[src/rtl/mac_sequencer.sv]
// mac_sequencer: sequences one MAC lane through a dot-product job.
//   A start (with len) clears the MAC, streams len operand pairs into it
//   over a valid/ready handshake, then captures the accumulator and offers
//   it on a result handshake. abort cancels any job in flight.
// Ports:
//   clk, rst_n              clock, asynchronous active-low reset
//   start, len, abort       job control (start/len sampled only in IDLE)
//   busy                    high whenever not IDLE
//   in_valid/in_ready       operand handshake, in_a/in_b operands
//   mac_en, mac_clr         MAC enable / clear
//   mac_a, mac_b            operand pass-through to the MAC
//   mac_cout                MAC accumulator output
//   res_valid/res_ready     result handshake, res_data captured result
module mac_sequencer #(
   parameter int DATA_WIDTH = 8,
   parameter int LEN_WIDTH  = 8
) (
   input  logic                      clk,
   input  logic                      rst_n,
   input  logic                      start,
   input  logic [LEN_WIDTH-1:0]      len,
   input  logic                      abort,
   output logic                      busy,
   input  logic                      in_valid,
   output logic                      in_ready,
   input  logic [DATA_WIDTH-1:0]     in_a,
   input  logic [DATA_WIDTH-1:0]     in_b,
   output logic                      mac_en,
   output logic                      mac_clr,
   output logic [DATA_WIDTH-1:0]     mac_a,
   output logic [DATA_WIDTH-1:0]     mac_b,
   input  logic [3*DATA_WIDTH-1:0]   mac_cout,
   output logic                      res_valid,
   input  logic                      res_ready,
   output logic [3*DATA_WIDTH-1:0]   res_data
);

   typedef enum logic [2:0] {
      S_IDLE,
      S_CLEAR,
      S_ACCUM,
      S_CAPTURE,
      S_RESULT
   } state_e;

   state_e                    state_q, state_d;
   logic [LEN_WIDTH-1:0]      remaining_q, remaining_d;
   logic                      res_valid_q, res_valid_d;
   logic [3*DATA_WIDTH-1:0]   res_data_q, res_data_d;

   // Operands go straight to the MAC so it accumulates on the accepting edge.
   assign mac_a     = in_a;
   assign mac_b     = in_b;
   assign res_valid = res_valid_q;
   assign res_data  = res_data_q;

   always_ff @(posedge clk or negedge rst_n) begin
      if (!rst_n) begin
         state_q     <= S_IDLE;
         remaining_q <= '0;
         res_valid_q <= 1'b0;
         res_data_q  <= '0;
      end else begin
         state_q     <= state_d;
         remaining_q <= remaining_d;
         res_valid_q <= res_valid_d;
         res_data_q  <= res_data_d;
      end
   end

   always_comb begin
      state_d     = state_q;
      remaining_d = remaining_q;
      res_valid_d = res_valid_q;
      res_data_d  = res_data_q;
      busy        = (state_q != S_IDLE);
      in_ready    = 1'b0;
      mac_en      = 1'b0;
      mac_clr     = 1'b0;

      if (abort) begin
         // Abort outranks everything; in IDLE it only suppresses a start.
         if (state_q != S_IDLE) begin
            state_d     = S_IDLE;
            remaining_d = '0;
            res_valid_d = 1'b0;
            mac_clr     = 1'b1;
         end
      end else begin
         case (state_q)
            S_IDLE: begin
               if (start) begin
                  remaining_d = len;
                  state_d     = S_CLEAR;
               end
            end
            S_CLEAR: begin
               mac_clr = 1'b1;
               state_d = (remaining_q != '0) ? S_ACCUM : S_CAPTURE;
            end
            S_ACCUM: begin
               in_ready = 1'b1;
               mac_en   = in_valid;
               if (in_valid) begin
                  remaining_d = remaining_q - LEN_WIDTH'(1);
                  if (remaining_q == LEN_WIDTH'(1)) begin
                     state_d = S_CAPTURE;
                  end
               end
            end
            S_CAPTURE: begin
               res_data_d  = mac_cout;
               res_valid_d = 1'b1;
               state_d     = S_RESULT;
            end
            S_RESULT: begin
               if (res_ready) begin
                  res_valid_d = 1'b0;
                  state_d     = S_IDLE;
               end
            end
            default: state_d = S_IDLE;
         endcase
      end
   end

endmodule

[config.mk]
export PLATFORM = ihp-sg13g2
export DESIGN_NAME = mac_sequencer
export DESIGN_NICKNAME = d
export VERILOG_FILES = /design/src/rtl/mac_sequencer.sv
export SDC_FILE = /design/constraint.sdc
export NUM_CORES = 1
export LEC_CHECK = 0
export BUFFER_PORTS_ARGS = -buffer_cell sg13g2_buf_2
export CORE_ASPECT_RATIO = 0.6
export CORE_MARGIN = 20
export CORE_UTILIZATION = 43
export CTS_CLUSTER_DIAMETER = 100
export DETAILED_ROUTE_END_ITERATION = 8
export GPL_ROUTABILITY_DRIVEN = 0
export PLACE_DENSITY_LB_ADDON = 0.1
export SYNTH_ARGS = -nofsm -noshare
export SYNTH_HDL_FRONTEND = slang
export SYNTH_SLANG_ARGS = --single-unit
[constraint.sdc]
create_clock -name clk -period 1.09 [get_ports clk]
set_clock_uncertainty 0.15 [all_clocks]
set_input_delay 0.1635 -clock clk [delete_from_list [all_inputs] [get_ports clk]]
set_output_delay 0.1635 -clock clk [all_outputs]
set_load 0.05 [all_outputs]
==> impl_metrics.yaml <==
global_routing:
  antenna_found_initial: 0
  grt_max_degree: 9
  use_metal3_pct: 10.3
  grt_use_metal4_pct: 0.446
  top_usage_layer: "Metal2"
  grt_pass1_vias: 1757
  overflow: 0
  grt_use_total_pct: 6.79
  grt_pass1_wl_mm: 12.0
  grt_use_metal2_pct: 17.6
power_and_ir_drop:
  ir_worst_vdd_mv: 11.3
  p_leak_uw: 0.190
  comb_power_share_pct: 43.6
  cell_internal_pwr_uw: 4120
  p_per_area_mw_per_mm2: 1270
  clkPwrFrac_pct: 10.6
  seq_power_share_pct: 45.8
  switchingPower_uw: 2140
  sw_frac_of_total_pct: 34.1
setup_path:
  cp-start-kind: "register"
  cp_data_arrival_time_ns: 0.96
  r2r-start: "state_q[2]"
  critPathKind: "register to output pin"
  cp.required_ns: 0.78
  worst_setup_path_end_kind: "output pin"
  crit_path_start: "state_q[2]"
  cp_max_fo: 3
synth:
  dominantRegCellSynth: "dfrbpq_1"
  seq_area_frac_synth_pct: 54.0
  synth_area_leader_cell: "dfrbpq_1"
  avgSynthCellArea_um2: 20.4
  synth_area_mm2: 0.00327
  synth_area_leaders: "dfrbpq_1 54%, mux2_1 14%, o21ai_1 4.2%"
  syn_inst: 160
  ys_warn_count: 1
  yosysUniqueCellTypes: 31
  synth_top_area_share_pct: 54.0
  ys_seq_elements: 36
  syn-num-nets: 214
finish:
  utilization_pct: 68.5
  syn_to_final_growth_pct: 51.3
  drive_gt1_share_pct: 37.3
  nNetsFinal: 352
  instances_no_fill: 303
  fillers: 327
  final_area_mm2: 0.00494
  n_antenna_cell: 0
sta:
  maxSlewViolCount: 0
  hold_viol: 0
  worst_pin_slew_ns: 0.217
  period_share_pct: 116
  grt_setup_unrepaired: "yes"
  max-slew-margin-rel_pct: 91.4
  fmax_mhz: 788
  setup_slack_ns: -0.179
  fanout_violations: 0
  post-route-min-period_ns: 1.27
  finalSetupViolations: 35
  fin_hold_ws_ns: 0.0178
hold_path:
  hold_path_class: "primary input to register"
  min_from: "len[7]"
floorplanning:
  taps: 0
  core_area_mm2: 0.00722
  die_w_um: 153
  row_count: 17
  start_util_pct: 45.2
  die_area_mm2: 0.0164
  fp.dieH_um: 108
  ios: 99
status:
  violations: "setup timing"
  status: "finished, violations left"
clock_network:
  numCtsBuffers: 9
  clk_path_buf_depth: 2
  htreeDepth: 3
  clkSinkCount: 36
  cts_tree: "built"
  cts-root-buf: "buf_4"
  cts.clk_slew.worst_paths_ns: 0.04
  clk_latency_ns: 0.23
routing:
  drt_first_pass_iters: 4
  first_iter_violations: 57
  dr_total_vias: 1700
  drcViolationCount: 0
  wl_per_cell_um: 26.8
  routed_via_density: 5.61
  drt-total-wl_mm: 8.11
  ant_nets: 0
place:
  port_buffers: 66
  dp_slack_ns: -0.112
  dp_hpwl_mm: 5.82
  dp_cells: 244
  placed_area_mm2: 0.00400
job:
  drv_cap: 0
power groups by stage:
stage          clock network [µW]  registers (µW)  logic [µW]
2_1_floorplan                   0            3580        1000
3_3_place_gp                    0            2840        2370
3_5_place_dp                    0            2870        2410
4_1_cts                       675            2860        2650
5_1_grt                       725            2920        2900
6_report                      664            2870        2730
kinds of logic (layout without fill, tap and decap cells):
logic type	Yosys count	after routing	synth area share, %
buffers and inverters	29	172	10.4
xor gates and xnor gates	1	1	0.444
DFF	36	36	54.0
and+or+nand+nor	34	34	10.3
muxes	26	26	14.4
AOI/OAI and AO/OA	34	34	10.4
cells in the final DEF, fill, tap and decap left out, drive strengths merged:
cell / instances
a22oi: 7
nand2b: 3
nor2: 10
a21oi: 9
inv: 10
nand2: 2
nand3b: 1
dfrbpq: 36
nor4: 4
nor3: 3
or2: 2
and2: 5
mux2: 26
or4: 1
a221oi: 2
dlygate4sd3: 28
o21ai: 15
buf: 134
nor2b: 3
xnor2: 1
a21o: 1
area by class of cell:
class                   instances  area [µm²]  share of cell area [%]
flip-flops and latches         36        1770                    35.9
repair buffers                150        1760                    35.6
multi-input cells              95        1200                    24.2
clock buffers                  12         152                    3.08
inverters                       6        38.1                   0.771
clock inverters                 4        21.8                   0.441
worst max-delay path, stage by stage (launching register included):
cell,delay (ns)
dfrbpq_2,0.20
buf_8,0.08
nor3_2,0.12
nand2_2,0.10
inv_4,0.04
and2_2,0.10
buf_8,0.09
cell usage after synthesis (2+ instances only):
library cell / n
o21ai_1: 15
nor2b_1: 2
buf_1: 16
buf_16: 2
nor2_1: 8
mux2_1: 26
dfrbpq_1: 36
and2_1: 5
nor4_1: 3
nor3_1: 2
nor2_2: 2
a22oi_1: 7
a21oi_1: 8
nand2b_1: 3
a221oi_1: 2
inv_1: 5
buf_8: 3
or2_1: 2
through the flow:
| step | power, µW | TNS (ns) |
|---|---|---|
| global route | 6550 | -4.88 |
| finish | 6260 | -3.30 |
| CTS | 6190 | -1.98 |
| detailed placement | 5280 | -1.04 |
| floorplan | 4590 | -1.48 |
| global placement | 5200 | -0.0631 |
path summary, 6_finish.rpt:
kind	end	slack [ns]	depth (start not counted)
max	mac_en	-0.18	6
min	remaining_q[7]	0.02	3
max reg2reg	remaining_q[2]	-0.15	8
min reg2reg	remaining_q[7]	0.17	2
max in group asynchronous	remaining_q[5]	0.10	4
min in group asynchronous	res_data[15]	0.38	2
what timing repair did:
action | CTS | global route
pin swaps | 4 | 4
hold buffers | 26 | 2
resized for setup | 21 | 5
hold endpoints to repair | 26 | 2
setup buffers | 7 | 8
setup endpoints to repair | 33 | 33
registers in the layout, indices dropped and copies added (netlist names):
| register | count |
|---|---|
| res_data | 24 |
| state_q | 3 |
| res_valid | 1 |
| remaining_q | 8 |
metal layers:
metal   wire (µm)  share of wire, %
Metal4        299               3.7
Metal2       4500                55
Metal5          0                 0
Metal3       3310                41
Note: power is estimated with default switching activity, not from simulation.
